`config.mk`:
```
export PLATFORM = ihp-sg13g2
export DESIGN_NAME = add_pipe
export DESIGN_NICKNAME = d
export VERILOG_FILES = /design/src/rtl/add_pipe_pkg.sv /design/src/rtl/add_pipe_slice.sv /design/src/rtl/add_pipe.sv
export SDC_FILE = /design/constraint.sdc
export NUM_CORES = 1
export LEC_CHECK = 0
export ABC_CLOCK_PERIOD_IN_PS = 950
export BUFFER_PORTS_ARGS = -buffer_cell sg13g2_buf_4
export CAP_MARGIN = 20
export CORE_AREA = 17 17 80 83
export CTS_BUF_LIST = sg13g2_buf_4 sg13g2_buf_8 sg13g2_buf_16
export CTS_CLUSTER_DIAMETER = 150
export DETAILED_ROUTE_END_ITERATION = 8
export DIE_AREA = 0 0 97 100
export PLACE_DENSITY_LB_ADDON = 0.2
export REMOVE_ABC_BUFFERS = 1
export SETUP_SLACK_MARGIN = 0.2
export SYNTH_ARGS = -nofsm -noshare
export SYNTH_HDL_FRONTEND = slang
export SYNTH_HIERARCHICAL = 1
export SYNTH_SLANG_ARGS = --single-unit
```
`constraint.sdc`:
```
create_clock -name clk -period 0.95 [get_ports clk]
set_clock_uncertainty 0.1 [all_clocks]
set_input_delay 0 -clock clk [delete_from_list [all_inputs] [get_ports clk]]
set_output_delay 0 -clock clk [all_outputs]
set_load 0.02 [all_outputs]
```
`src/rtl/add_pipe_pkg.sv`:
```
// Shared constants and mode encoding for the add_pipe adder/subtractor pipeline.
package add_pipe_pkg;

   localparam int ADD_PIPE_MAX_STAGES = 8;
   localparam int ADD_PIPE_CNT_W      = 16;

   typedef enum logic {
      ADD_MODE = 1'b0,
      SUB_MODE = 1'b1
   } add_mode_e;

endpackage

```
`src/rtl/add_pipe_slice.sv`:
```
// One valid/data register slice of the add_pipe pipeline.
module add_pipe_slice #(
   parameter int W = 5
) (
   input  logic         clk,
   input  logic         rst,
   input  logic         load,
   input  logic         drain,
   input  logic [W-1:0] d,
   output logic         valid,
   output logic [W-1:0] q
);

   // A load wins over a drain: the slice hands its beat on and refills in the same cycle.
   always_ff @(posedge clk or posedge rst) begin
      if (rst) begin
         valid <= 1'b0;
         q     <= '0;
      end else if (load) begin
         valid <= 1'b1;
         q     <= d;
      end else if (drain) begin
         valid <= 1'b0;
      end
   end

endmodule

```
`src/rtl/add_pipe.sv`:
```
// Elastic STAGES-deep add/subtract pipeline with collapsing bubbles.
// Optional completed-result counter txn_count under `define ADD_PIPE_STATS_EN.
module add_pipe
   import add_pipe_pkg::*;
#(
   parameter int WIDTH  = 4,
   parameter int STAGES = 2
) (
   input  logic                      clk,
   input  logic                      rst,
   input  logic                      in_valid,
   output logic                      in_ready,
   input  logic [WIDTH-1:0]          a,
   input  logic [WIDTH-1:0]          b,
   input  logic                      sub,
   output logic                      out_valid,
   input  logic                      out_ready,
   output logic [WIDTH:0]            sum
`ifdef ADD_PIPE_STATS_EN
   ,
   output logic [ADD_PIPE_CNT_W-1:0] txn_count
`endif
);

   // Handshake: a beat moves on a cycle where valid && ready are both high at the
   // clock edge; valid never waits on ready, and ready is independent of valid.

   logic [STAGES-1:0] valid;
   logic [STAGES-1:0] advance;
   logic [WIDTH:0]    data [STAGES];

   // Walk from the output back toward the input: a slice may move when the slice
   // after it is empty or moving itself, which lets bubbles collapse.
   always_comb begin
      logic ok;
      advance = '0;
      ok      = out_ready;
      for (int i = STAGES - 1; i >= 0; i--) begin
         advance[i] = valid[i] && ok;
         ok         = !valid[i] || advance[i];
      end
      in_ready = ok;
   end

   for (genvar i = 0; i < STAGES; i++) begin : g_slice
      logic           load;
      logic [WIDTH:0] d;

      if (i == 0) begin : g_first
         assign load = in_valid && in_ready;
         assign d    = (add_mode_e'(sub) == SUB_MODE) ? ({1'b0, a} - {1'b0, b})
                                                      : ({1'b0, a} + {1'b0, b});
      end else begin : g_carry
         assign load = advance[i-1];
         assign d    = data[i-1];
      end

      add_pipe_slice #(
         .W(WIDTH + 1)
      ) u_slice (
         .clk  (clk),
         .rst  (rst),
         .load (load),
         .drain(advance[i]),
         .d    (d),
         .valid(valid[i]),
         .q    (data[i])
      );
   end

   assign out_valid = valid[STAGES-1];
   assign sum       = data[STAGES-1];

`ifdef ADD_PIPE_STATS_EN
   always_ff @(posedge clk or posedge rst) begin
      if (rst) begin
         txn_count <= '0;
      end else if (out_valid && out_ready) begin
         txn_count <= txn_count + ADD_PIPE_CNT_W'(1);
      end
   end
`endif

endmodule

```
Word level (Yosys, flattened, before mapping):

Index checks and enable logic that the tools add are counted.

* register bits: 12
* bits of input ports: 13
* output and inout port bits: 7
* logic and storage cells: 20

* add/subtract/negate cells: 2
* muxes and demuxes: 5
* reduce and logical (&&, ||, !) cells: 9

Operator list (number)
* adder 4 x 4 -> 5 bit: 1
* two-way mux 5 bit: 1
* subtractor 4 x 4 -> 5 bit: 1
* two-way mux 1 bit: 4
* nonzero test 2 bit: 2
* logical AND 1 bit: 3
* zero test 1 bit: 2
* logical OR 1 bit: 2

Logic depth before layout (Yosys ltp):

Gate-level depths: netlist of the first run.

* depth after elaboration: 6
* depth in mapped cells: 7
* gate-level depth less buffers: 7

Cells and area by module:

Netlist of the first run, hierarchy kept.

Modules (own cells, without submodules)
* add_pipe_slice: instances 2, cells each 14, area each 408.2 sq um, seq. area each 293.9 sq um
* add_pipe: instances 1, cells each 41, area each 431.8 sq um, seq. area each 0.0 sq um

Least setup slack after synthesis of the first run:

No wires, ideal clock.

* path kind: register to register
* start point: register g_slice[1].u_slice.valid
* end point: register g_slice[0].u_slice.q[2]
* setup time: 118 ps
* data arrival time: 818 ps
* data required time: 732 ps
* setup slack: -86 ps
* cell stages (with the launch flop): 4
* path buffers: 0
* period minus slack after synthesis: 1036 ps
* path through: dfrbpq_1 nand3b_1 and2_1 mux2_1

* cells in the longest elaborated chain, start to end: 5
* elaborated cells between the ends (all ways): 6
* classes of those cells: reduce/logical (6)

RTL lines
* start, declared: line add_pipe_slice.sv:10 `output logic valid,`
* start signal, assigned: line add_pipe_slice.sv:17 `valid <= 1'b0;`
* start signal, assigned: line add_pipe_slice.sv:20 `valid <= 1'b1;`
* start signal, assigned: line add_pipe_slice.sv:23 `valid <= 1'b0;`
* zero test 1 bit or logical AND 1 bit (tied branches): line add_pipe.sv:40, add_pipe.sv:39
* logical OR 1 bit *: line add_pipe.sv:40 `ok = !valid[i] || advance[i];`
* logical AND 1 bit *: line add_pipe.sv:39 `advance[i] = valid[i] && ok;`
* logical OR 1 bit *: line add_pipe.sv:40
* named net in_ready: line add_pipe.sv:12 `output logic in_ready,`
* logical AND 1 bit *: line add_pipe.sv:50 `assign load = in_valid && in_ready;`
* named net g_slice[0].load: line add_pipe.sv:46 `logic load;`
* end signal, assigned: line add_pipe_slice.sv:18 `q <= '0;`
* end signal, assigned: line add_pipe_slice.sv:21 `q <= d;`
* end, declared: line add_pipe_slice.sv:11 `output logic [W-1:0] q`

Mark *: on every way through the listed nets, which the timed path passes. The rest lies on a longest branch.
A chain may end at the register's enable or synchronous reset.

Final worst setup path of the first run:

* start point: register g_slice[0].u_slice.valid
* end point: register g_slice[0].u_slice.q[0]

* cells in the longest elaborated chain, start to end: 3
* elaborated cells between the ends (all ways): 4
* classes of those cells: reduce/logical (4)

RTL lines (line)
* start, declared: add_pipe_slice.sv:10
* start signal, assigned: add_pipe_slice.sv:17
* start signal, assigned: add_pipe_slice.sv:20
* start signal, assigned: add_pipe_slice.sv:23
* zero test 1 bit or logical AND 1 bit (tied branches): add_pipe.sv:40, add_pipe.sv:39
* logical OR 1 bit *: add_pipe.sv:40
* logical AND 1 bit *: add_pipe.sv:50
* named net g_slice[0].load: add_pipe.sv:46

Marked as above.

==> flow_summary.rst, run 1 <==
.. list-table::
   :header-rows: 1

   * - Metric
     - Value
   * - Outcome
     - completed
   * - Largest vdd supply drop
     - 4040 uV
   * - Initial cell density of the core
     - 0.331
   * - Yosys top cell by area
     - dfrbpq_1
   * - Design Power
     - 1.94 mW
   * - Metal2 WL
     - approximately 1.0 mm
   * - Launch point of the worst reg-to-reg path
     - g_slice[0].u_slice/valid$_DFFE_PP0P_
   * - Critical setup path kind
     - reg2reg
   * - Routed wire length
     - slightly below 2 mm
   * - Number of max-fanout violations in the final report
     - 0
   * - Nets
     - roughly 120
   * - Mean instance size in the synthesized netlist
     - approximately 18 um^2
   * - Remaining max-slew budget at the tightest pin
     - 0.935
   * - Largest net degree at the start of global routing
     - 8
   * - Share of Yosys cell area claimed by the top area cell type
     - 0.471
   * - Crit. Startpoint
     - g_slice[0].u_slice/valid$_DFFE_PP0P_
   * - Metal4 layer wire length in the routed design
     - 10 um
   * - H-tree depth
     - 1
   * - Worst setup SP type
     - register
   * - Number of max-capacitance violations reported
     - 0
   * - Number of antenna repair diodes
     - 0
   * - Antenna violations before repair
     - 0
   * - Num CTS Buffers
     - 3
   * - Critical path destination
     - g_slice[0].u_slice/q[0]$_DFFE_PP0P_
   * - Register-to-Register Path Depth
     - 3
   * - Vias per inst
     - 5.21
   * - Largest fanout on the critical path
     - 6
   * - Detailed router's first-iteration violation count
     - 20
   * - Total DRC errors in the routed layout
     - 0
   * - Register bit total from synthesis
     - 12
   * - Worst flop-to-flop path endpoint
     - g_slice[0].u_slice/q[0]$_DFFE_PP0P_
   * - Clock Sink Count
     - 12
   * - TritonCTS clock tree
     - built
   * - Setup violation total in the final timing report
     - 0
   * - Sequential element share of the synthesized area
     - 0.471
   * - Synth-to-layout area growth
     - 32.8%
   * - Actual slew at the worst max-slew pin
     - about 160 ps
   * - Area of the multi-input gates
     - ~630 um^2
   * - Fraction of final layout cells with drive strength greater than 1
     - 0.304
   * - DP Worst Slack
     - -37.7 ps
   * - Setup repair after global routing missed its margin
     - true
   * - First-pass GRT wire length
     - roughly 3.2 mm
   * - Clock insertion delay at the later pin of the skew report
     - approximately 170 ps
   * - HPWL Detailed
     - 1.64 mm
   * - Cell types with the largest area share after synthesis
     - dfrbpq_1, mux2_1, xnor2_1
   * - Cell area after technology mapping
     - 1250 um^2
   * - Area enclosed by the die boundary
     - ~9700 um^2
   * - Final estimated routing congestion in global placement
     - roughly 0.48
   * - Start point of the worst min-delay path
     - in_valid
   * - Clock transition at path regs
     - around 40 ps
   * - All-Layer GR Usage
     - 0.0315
   * - Register-to-register setup slack
     - 130 ps
   * - Register Area
     - around 590 um^2
   * - Unique cell type count in the Yosys netlist
     - 19
   * - Overflow after GRT
     - 0
   * - Count of warnings emitted by yosys
     - 5
   * - I/O pins
     - 20
   * - Vias in the first global route
     - around 570
   * - Worst Hold Slack
     - 26.8 ps
   * - Final worst-path setup slack
     - ~130 ps
   * - Leakage power figure
     - between 100 and 150 nW
   * - Die X
     - between 90 and 100 um
   * - Power density relative to cell area
     - between 1000 and 1500 nW/um^2
   * - Overall die height
     - ~100 um
   * - Setup tns final
     - 0 ps
   * - Final Hold Fails
     - 0
   * - Placeable core region
     - 3770 um^2
   * - Iteration count of the initial detailed-routing pass
     - 2
   * - Gate Count Post-Synth
     - 69
   * - Data required time of the worst path
     - roughly 900 ps
   * - Well-tap cell count
     - 0
   * - Capturing element type of the critical path
     - register
   * - Post-detailed-route count of antenna-violating nets
     - 0
   * - Max Clock Freq
     - around 1200 MHz
   * - Worst hold-check path type
     - in2reg
   * - Count of vias placed by the detailed router
     - 531
   * - Largest buffer count on any clock path
     - 2
   * - Max Transition Viols Final
     - 0
   * - Average wire per cell in the routed design
     - 19.3 um
   * - Metal3 Routed Length
     - 914 um
   * - Share of the clock period used by the worst path
     - 0.860
   * - Clock root buffer master
     - buf_4
   * - Filler instances
     - 235
   * - PortBufs
     - 19
   * - Layout Cells excl Fill
     - 102
   * - Placed cells
     - 96
   * - Min cycle time layout
     - between 800 and 900 ps
   * - # rows
     - 16
   * - Arrival @ worst endpoint
     - just under 800 ps
timing repair:
action	4_1_cts	5_1_grt
setup endpoints to repair	12	12
setup buffers	1	2
pin swaps	2	6
hold buffers	0	0
resized for setup	3	2
logic make-up (layout without fill, tap and decap cells):
logic type      after synthesis  after routing  share of synthesized area
simple gates                 20             20                      0.141
flops                        12             12                      0.471
xor+xnor                     10             10                      0.116
compound gates               10             10                     0.0959
buf+inv                       7             40                     0.0305
mux                          10             10                      0.145
stage by stage:
stage | instance area (um^2) | util
floorplan | 1250 | -
global placement | 1580 | 0.419
detailed placement | 1580 | 0.419
CTS | 1640 | 0.434
global route | 1660 | 0.439
finish | 1660 | 0.439
layer usage:
metal   vias to the layer above  global-route usage  part of all wire
Metal3                        2              0.0501              0.46
Metal1                      305                   -                 -
Metal4                        0                   0            0.0051
Metal5                        -                   0                 0
Metal2                      224              0.0804              0.53
cell type report:
type	instances	area share
inverters	7	0.0230
flip-flops and latches	12	0.357
multi-input cells	50	0.380
repair buffers	30	0.214
clock buffers	3	0.0263
critical path, cell delays in order, from the launching register on:
cell and delay, ps:
dfrbpq_2 190, nand3b_1 110, and2_2 160, mux2_1 140
worst min-delay path by stage:
| stage | to | slack [ps] | depth (start not counted) |
|---|---|---|---|
| 2_1_floorplan | in_ready | 9 | 1 |
| 3_5_place_dp | in_ready | 150 | 3 |
| 3_3_place_gp | sum[3] | 150 | 1 |
| 5_1_grt | g_slice[0].u_slice/valid$_DFFE_PP0P_ | 40 | 3 |
| 6_report | g_slice[0].u_slice/valid$_DFFE_PP0P_ | 30 | 3 |
| 4_1_cts | g_slice[0].u_slice/valid$_DFFE_PP0P_ | 30 | 3 |
flip-flops by register name (all words and copies together) (netlist names):
signal                 count
g_slice.u_slice/q         10
g_slice.u_slice/valid      2
power by group:
part / internal, mW / total (mW) / switching [mW]
clock network: 0.116 / 0.213 / 0.0964
logic: 0.388 / 0.639 / 0.251
registers: 1.01 / 1.09 / 0.0783
Yosys cell counts:
master and n:
nor3_2 1, o21ai_1 1, nand2b_1 2, nor2_1 6
inv_1 7, nand2_1 3, a22oi_1 1, and2_1 3
nor3_1 2, a21o_1 3, a21oi_2 3, nand3b_1 1
xor2_1 4, nor2b_1 1, a21oi_1 2, mux2_1 10
xnor2_1 6, dfrbpq_1 12, or2_1 1
placed cells by master (no fill, tap or decap), types with 2 or more instances in the layout:
cell type,instances
nor2_1,5
a21oi_2,3
xnor2_1,6
nor3_1,2
nand2b_1,2
xor2_1,4
a21oi_1,2
buf_4,22
mux2_1,10
dfrbpq_2,2
nand2_1,3
and2_2,2
a21o_1,3
buf_1,11
dfrbpq_1,10
inv_1,7
No activity file was read; power rests on OpenSTA's default activity.
==> run 2: changes to the inputs <==
--- a/config.mk
+++ b/config.mk
@@ -18,5 +18,4 @@
 export SETUP_SLACK_MARGIN = 0.2
 export SYNTH_ARGS = -nofsm -noshare
 export SYNTH_HDL_FRONTEND = slang
-export SYNTH_HIERARCHICAL = 1
 export SYNTH_SLANG_ARGS = --single-unit
==> run 2 against run 1 <==
Effect of this change:
- routed wire length is 32% higher
- synthesized cell count is 12% higher
- cell area is 22% higher
- critical path type is now in2reg
==> flow_summary.rst, run 2 <==
.. list-table::
   :header-rows: 1

   * - Metric
     - Value
   * - Outcome
     - completed
   * - # rows
     - 16 (unchanged)
   * - Max Transition Viols Final
     - 0 (unchanged)
   * - Setup repair after global routing missed its margin
     - true
   * - Fraction of final layout cells with drive strength greater than 1
     - 0.377 (+0.0730)
   * - Largest vdd supply drop
     - 3870 uV (-4.3%)
   * - Overall die height
     - 100 um (unchanged)
   * - Top flop regs
     - g_slice.u_slice.q (10), g_slice.u_slice.valid (2)
   * - Area of the multi-input gates
     - 729 um^2 (+16%)
   * - Critical path destination
     - g_slice[0].u_slice.q[4]$_DFFE_PP0P_
   * - Leakage power figure
     - 124 nW (-13%)
   * - Sequential element share of the synthesized area
     - 0.454 (-0.0171)
   * - H-tree depth
     - 1 (unchanged)
   * - Well-tap cell count
     - 0 (unchanged)
   * - Count of vias placed by the detailed router
     - 703 (+32%)
   * - Clock insertion delay at the later pin of the skew report
     - 170 ps (about the same)
   * - Final worst-path setup slack
     - 68.8 ps (-63.8 ps)
   * - Die X
     - 97 um (unchanged)
   * - Critical path cell sequence
     - buf_16, nor2_2, or3_2, a221oi_1, nor4_2, or4_2, nand4_1
   * - Antenna violations before repair
     - 0 (unchanged)
   * - Initial cell density of the core
     - 0.343 (+0.0125)
   * - DP Worst Slack
     - -122 ps (-84.6 ps)
   * - Register Area
     - 588 um^2 (-0.61%)
   * - Library cell with the highest instance count after synthesis
     - dfrbpq_1
   * - Register-to-register setup slack
     - 80 ps (-50 ps)
   * - Min cycle time layout
     - 881 ps (+63.8 ps)
   * - Filler instances
     - 223 (-5.1%)
   * - All-Layer GR Usage
     - 0.0402 (+0.00869)
   * - Register-to-Register Path Depth
     - 4 (+1)
   * - Largest fanout on the critical path
     - 3 (-3)
   * - First-pass GRT wire length
     - 4.19 mm (+30%)
   * - Clock Sink Count
     - 12 (unchanged)
   * - Slowest cell delay on critical path
     - 250 ps (+60 ps)
   * - Metal2 WL
     - 1.48 mm (+42%)
   * - Share of Yosys cell area claimed by the top area cell type
     - 0.454 (-0.0171)
   * - Nets
     - 145 (+24%)
   * - Max Clock Freq
     - 1130 MHz (-7.2%)
   * - Cell types with the largest area share after synthesis
     - dfrbpq_1, mux2_1, xnor2_1
   * - Average wire per cell in the routed design
     - 20.0 um (+3.7%)
   * - Iteration count of the initial detailed-routing pass
     - 4 (+2)
   * - Remaining max-slew budget at the tightest pin
     - 0.930 (-0.00440)
   * - Actual slew at the worst max-slew pin
     - 175 ps (+11.0 ps)
   * - Overflow after GRT
     - 0 (unchanged)
   * - Largest buffer count on any clock path
     - 2 (unchanged)
   * - Number of antenna repair diodes
     - 0 (unchanged)
   * - I/O pins
     - 20 (unchanged)
   * - Leading cell types in the layout, fill and taps excluded
     - buf_4, buf_1, dfrbpq_1, buf_2, xnor2_1
   * - Cell area after technology mapping
     - 1300 um^2 (+3.8%)
   * - Final Hold Fails
     - 0 (unchanged)
   * - Top layer in use
     - Metal4
   * - Total DRC errors in the routed layout
     - 0 (unchanged)
   * - Worst flop-to-flop path endpoint
     - g_slice[0].u_slice.q[3]$_DFFE_PP0P_
   * - Num CTS Buffers
     - 3 (unchanged)
   * - Area enclosed by the die boundary
     - 9700 um^2 (unchanged)
   * - Worst setup SP type
     - input pin
   * - TritonCTS clock tree
     - built
   * - Gate Count Post-Synth
     - 77 (+12%)
   * - Crit. Startpoint
     - b[0]
   * - Share of the clock period used by the worst path
     - 0.928 (+0.0672)
   * - Arrival @ worst endpoint
     - 830 ps (+60 ps)
   * - Metal4 layer wire length in the routed design
     - 128 um (+1200%)
   * - Count of warnings emitted by yosys
     - 1 (-4)
   * - Number of max-capacitance violations reported
     - 0 (unchanged)
   * - Placeable core region
     - 3770 um^2 (unchanged)
   * - Vias in the first global route
     - 721 (+27%)
   * - Metal3 Routed Length
     - 991 um (+8.4%)
   * - Yosys top cell by area
     - dfrbpq_1
   * - Final estimated routing congestion in global placement
     - 0.506 (+4.7%)
   * - Launch point of the worst reg-to-reg path
     - g_slice[1].u_slice.valid$_DFFE_PP0P_
   * - PortBufs
     - 19 (unchanged)
   * - Largest reg by FF count
     - g_slice.u_slice.q
   * - Vias per inst
     - 5.41 (+3.9%)
   * - Number of max-fanout violations in the final report
     - 0 (unchanged)
   * - Number of flip-flops in the largest register
     - 10 (unchanged)
   * - Capturing element type of the critical path
     - register
   * - Main synth FF type
     - dfrbpq_1
   * - Cell at the slowest stage of the critical path
     - or4_2
   * - Clock transition at path regs
     - 40 ps (about the same)
   * - Register bit total from synthesis
     - 12 (unchanged)
   * - Mean instance size in the synthesized netlist
     - 16.8 um^2 (-7.0%)
   * - Data required time of the worst path
     - 900 ps (about the same)
   * - Routed wire length
     - 2.60 mm (+32%)
   * - Most common library cells after synthesis
     - dfrbpq_1, nand2_1, xnor2_1
   * - Worst Hold Slack
     - 14.6 ps (-12.2 ps)
   * - Synth-to-layout area growth
     - 56.7%
   * - Power density relative to cell area
     - 756 nW/um^2 (-35%)
   * - Detailed router's first-iteration violation count
     - 49 (+150%)
   * - HPWL Detailed
     - 1.91 mm (+16%)
   * - Critical setup path kind
     - in2reg
   * - Setup violation total in the final timing report
     - 0 (unchanged)
   * - Clock root buffer master
     - buf_4
   * - Post-detailed-route count of antenna-violating nets
     - 0 (unchanged)
   * - Worst hold-check path type
     - in2async
   * - Largest net degree at the start of global routing
     - 9 (+1)
   * - Unique cell type count in the Yosys netlist
     - 25 (+6)
-- run 2: cells by family after synthesis --
group | share of synthesized area
buffers and inverters | 0.0182
AND/OR/NAND/NOR | 0.254
XOR/XNOR | 0.101
multiplexers | 0.0840
flip-flops | 0.454
AO/OA/AOI/OAI | 0.0896
-- run 2: per-layer routing --
layer   track usage  vias to the layer above
Metal5            0                        -
Metal4      0.00160                        0
Metal1            -                      386
Metal3       0.0532                       36
Metal2        0.116                      281
-- run 2: worst min path at each step --
| stage | cells after the start | startpoint | endpoint |
|---|---|---|---|
| finish | 2 | rst | g_slice[1].u_slice.q[3]$_DFFE_PP0P_ |
| global route | 2 | rst | g_slice[1].u_slice.q[4]$_DFFE_PP0P_ |
| CTS | 2 | in_valid | g_slice[0].u_slice.valid$_DFFE_PP0P_ |
| detailed placement | 2 | in_valid | g_slice[0].u_slice.valid$_DFFE_PP0P_ |
| global placement | 2 | in_valid | g_slice[0].u_slice.valid$_DFFE_PP0P_ |
| floorplan | 1 | in_valid | g_slice[0].u_slice.valid$_DFFE_PP0P_ |
-- run 2: cell type report --
| type | instances | area share |
|---|---|---|
| Sequential cell | 12 | 0.290 |
| Timing Repair Buffer | 51 | 0.322 |
| Multi-Input combinational cell | 61 | 0.359 |
| Clock buffer | 3 | 0.0214 |
| Inverter | 3 | 0.00804 |
-- run 2: stage by stage --
step            util  total power [mW]  TNS [ps]  area (um^2)  cells
2_1_floorplan      -              1.09      -745         1290     76
3_3_place_gp   0.459              1.28      -164         1730    116
3_5_place_dp   0.459              1.29      -239         1730    116
4_1_cts        0.508              1.53         0         1920    126
5_1_grt        0.538              1.62         0         2030    130
6_report       0.538              1.54         0         2030    130
-- run 2: power by group --
part / internal, mW / switching [mW] / total, mW
logic: 0.260 / 0.175 / 0.435
registers: 0.849 / 0.0418 / 0.891
clock network: 0.116 / 0.0937 / 0.210
-- run 2: what timing repair did --
item                                    4_1_cts  5_1_grt
endpoints found under the setup margin       11       11
pin swaps                                    15       12
resized for setup                            12       13
hold endpoints to repair                      2        1
setup buffers                                 7        3
-- run 2: worst max-delay path, delay by kind of cell --
kind	cells	cell delay, ps
AO/OA/AOI/OAI	1	160
buffers and inverters	1	50
AND/OR/NAND/NOR	5	620
==> run 3: changes to the inputs <==
--- a/config.mk
+++ b/config.mk
@@ -6,7 +6,7 @@
 export NUM_CORES = 1
 export LEC_CHECK = 0
 export ABC_CLOCK_PERIOD_IN_PS = 950
-export BUFFER_PORTS_ARGS = -buffer_cell sg13g2_buf_4
+export BUFFER_PORTS_ARGS = -buffer_cell sg13g2_buf_2
 export CAP_MARGIN = 20
 export CORE_AREA = 17 17 80 83
 export CTS_BUF_LIST = sg13g2_buf_4 sg13g2_buf_8 sg13g2_buf_16
@@ -14,7 +14,6 @@
 export DETAILED_ROUTE_END_ITERATION = 8
 export DIE_AREA = 0 0 97 100
 export PLACE_DENSITY_LB_ADDON = 0.2
-export REMOVE_ABC_BUFFERS = 1
 export SETUP_SLACK_MARGIN = 0.2
 export SYNTH_ARGS = -nofsm -noshare
 export SYNTH_HDL_FRONTEND = slang
==> run 3 against run 2 <==
Effect of this change:
- the run now ends with hold timing unresolved
- register-to-register slack about the same
- largest cell class unchanged
- clock power up 9.5%
- non-clock buffer count down 4
==> flow_summary.rst, run 3 (same netlist as run 2, synthesis figures left out) <==
.. list-table::
   :header-rows: 1

   * - Metric
     - Value
   * - Outcome
     - finished, violations left
   * - Violated checks
     - hold timing
   * - Actual slew at the worst max-slew pin
     - 196 ps (+21.1 ps)
   * - Area enclosed by the die boundary
     - 9700 um^2 (unchanged)
   * - I/O pins
     - 20 (unchanged)
   * - P_sw
     - 0.318 mW (+2.3%)
   * - Number of antenna repair diodes
     - 0 (unchanged)
   * - Well-tap cell count
     - 0 (unchanged)
   * - Most frequent standard cell in the layout excluding fill and tap cells
     - buf_1
   * - Hold Path Depth
     - 3
   * - Final Hold Fails
     - 1 (+1)
   * - Clock root buffer master
     - buf_4
   * - Worst Hold Slack
     - -61.6 ps (-76.2 ps)
   * - Synth Net Count
     - 90
   * - Placeable core region
     - 3770 um^2 (unchanged)
   * - Power density relative to cell area
     - 794 nW/um^2 (+5.0%)
   * - Largest fanout on the critical path
     - 4 (+1)
   * - Nets
     - 141 (-2.8%)
   * - Largest reg by FF count
     - g_slice.u_slice.q
   * - Top flop regs
     - g_slice.u_slice.q (10), g_slice.u_slice.valid (2)
   * - Iteration count of the initial detailed-routing pass
     - 4 (unchanged)
   * - Critical setup path kind
     - reg2reg
   * - Hold Crit Endpoint
     - g_slice[1].u_slice.valid$_DFFE_PP0P_
   * - Internal power
     - 1.18 mW (-3.4%)
   * - Number of max-fanout violations in the final report
     - 0 (unchanged)
   * - Synth-to-layout area growth
     - 45.9%
   * - Overall die height
     - 100 um (unchanged)
   * - Overflow after GRT
     - 0 (unchanged)
   * - Instance area at placement
     - 1610 um^2 (-6.7%)
   * - Filler instances
     - 234 (+4.9%)
   * - Worst flop-to-flop path endpoint
     - g_slice[0].u_slice.q[4]$_DFFE_PP0P_
   * - Antenna violations before repair
     - 0 (unchanged)
   * - Largest net degree at the start of global routing
     - 8 (-1)
   * - Start point of the worst min-delay path
     - out_ready
   * - HPWL Detailed
     - 1.86 mm (-2.3%)
   * - H-tree depth
     - 1 (unchanged)
   * - Total DRC errors in the routed layout
     - 0 (unchanged)
   * - Number of max-capacitance violations reported
     - 0 (unchanged)
   * - Detailed router's first-iteration violation count
     - 20 (-59%)
   * - Remaining max-slew budget at the tightest pin
     - 0.922 (-0.00843)
   * - Share of the clock period used by the worst path
     - 0.917 (-0.0104)
   * - Post-detailed-route count of antenna-violating nets
     - 0 (unchanged)
   * - Arrival @ worst endpoint
     - 820 ps (about the same)
   * - Fraction of final layout cells with drive strength greater than 1
     - 0.283 (-0.0935)
   * - Largest vdd supply drop
     - 2320 uV (-40%)
   * - Number of flip-flops in the largest register
     - 10 (unchanged)
   * - Capturing element type of the critical path
     - register
   * - Min cycle time layout
     - 871 ps (-9.86 ps)
   * - Vias in the first global route
     - 681 (-5.5%)
   * - Die X
     - 97 um (unchanged)
   * - Worst hold-check path type
     - in2reg
   * - Count of vias placed by the detailed router
     - 648 (-7.8%)
   * - Setup repair after global routing missed its margin
     - true
   * - Data required time of the worst path
     - 890 ps (about the same)
   * - Routed wire length
     - 2.33 mm (-11%)
   * - Clock insertion delay at the later pin of the skew report
     - 170 ps (about the same)
   * - Register-to-register setup slack
     - 80 ps (about the same)
   * - Vias per inst
     - 5.10 (-5.6%)
   * - # rows
     - 16 (unchanged)
   * - Max Transition Viols Final
     - 0 (unchanged)
   * - Power share of the clock group
     - 0.153 (+0.016)
   * - All-Layer GR Usage
     - 0.0360 (-0.00423)
   * - PortBufs
     - 19 (unchanged)
   * - Summed area of non-filler cells in the final layout
     - 1890 um^2 (-6.9%)
   * - Final estimated routing congestion in global placement
     - 0.483 (-4.6%)
   * - Net switching fraction of the power
     - 0.212 (+0.00935)
   * - Setup violation total in the final timing report
     - 0 (unchanged)
   * - Share of the core filled with cells in the final layout
     - 0.501 (-0.0370)
   * - Largest buffer count on any clock path
     - 2 (unchanged)
   * - Register share of total power
     - 0.594 (+0.014)
   * - Crit. Startpoint
     - g_slice[1].u_slice.valid$_DFFE_PP0P_
   * - TritonCTS clock tree
     - built
   * - Leakage power figure
     - 129 nW (+4.3%)
   * - Clock Sink Count
     - 12 (unchanged)
   * - Max Clock Freq
     - 1150 MHz (+1.1%)
   * - Initial cell density of the core
     - 0.343 (unchanged)
   * - First-pass GRT wire length
     - 3.78 mm (-9.8%)
   * - Worst setup SP type
     - register
   * - Launch point of the worst reg-to-reg path
     - g_slice[1].u_slice.valid$_DFFE_PP0P_
   * - Clock transition at path regs
     - 40 ps (about the same)
   * - Average wire per cell in the routed design
     - 18.3 um (-8.5%)
   * - Register-to-Register Path Depth
     - 5 (+1)
   * - Part of the total power dissipated in combinational logic
     - 0.253 (-0.030)
   * - Num CTS Buffers
     - 3 (unchanged)
   * - Hold-fix buffers, CTS
     - 1
   * - Leading cell types in the layout, fill and taps excluded
     - buf_1, buf_2, dfrbpq_1, xnor2_1
==> run 3: cell type report <==
type / instances / area, um^2 / area share
clock buffers: 3 / 43.5 / 0.0230
clock inverters: 1 / 5.44 / 0.00288
multi-input cells: 61 / 699 / 0.369
inverters: 3 / 16.3 / 0.00864
repair buffers: 47 / 537 / 0.284
flip-flops and latches: 12 / 590 / 0.312
==> run 3: timing repair <==
item,CTS,global route
gates resized for setup,8,5
setup endpoints to repair,11,12
pin swaps,4,4
setup buffers,5,2
endpoints found under the hold margin,2,1
==> run 3: per-layer routing <==
layer	global-route usage	up-vias	routed length, um
Metal2	0.0954	264	1310
Metal5	0	-	0
Metal4	0	0	17
Metal1	-	378	-
Metal3	0.0547	6	1000
==> run 3: stage by stage <==
stage          cells  hold WS, ps  setup TNS [ps]  power, mW  setup WS [ps]
2_1_floorplan     77        -3.25            -100       1.10          -59.0
3_3_place_gp     115         71.2            -177       1.23          -94.6
3_5_place_dp     115         76.0            -260       1.23           -137
4_1_cts          125        -64.9               0       1.50           75.1
5_1_grt          127        -61.9           -12.3       1.58          -12.3
6_report         127        -61.6               0       1.50           78.7
==> run 3: worst max-delay path by stage <==
stage                                          end  cells past startpoint  slack (ps)
2_1_floorplan  g_slice[0].u_slice.q[4]$_DFFE_PP0P_                      5         -60
3_3_place_gp   g_slice[0].u_slice.q[4]$_DFFE_PP0P_                      7         -90
3_5_place_dp   g_slice[0].u_slice.q[4]$_DFFE_PP0P_                      7        -140
4_1_cts        g_slice[0].u_slice.q[4]$_DFFE_PP0P_                      5          80
5_1_grt        g_slice[0].u_slice.q[4]$_DFFE_PP0P_                      8         -10
6_report       g_slice[0].u_slice.q[4]$_DFFE_PP0P_                      5          80
==> run 3: power by group through the flow <==
stage | logic (mW) | clock network (mW) | registers, mW
final | 0.380 | 0.230 | 0.892
after global routing | 0.416 | 0.257 | 0.903
after CTS | 0.370 | 0.233 | 0.897
after detailed placement | 0.333 | 0 | 0.902
after global placement | 0.327 | 0 | 0.900
after floorplan | 0.164 | 0 | 0.935
==> run 3: worst max-delay path, cell delays in order (launching register included) <==
cell and delay [ps]:
dfrbpq_2 200, nand3b_1 120, nand2_2 80, nor2b_1 60
a22oi_1 70, nand4_1 120
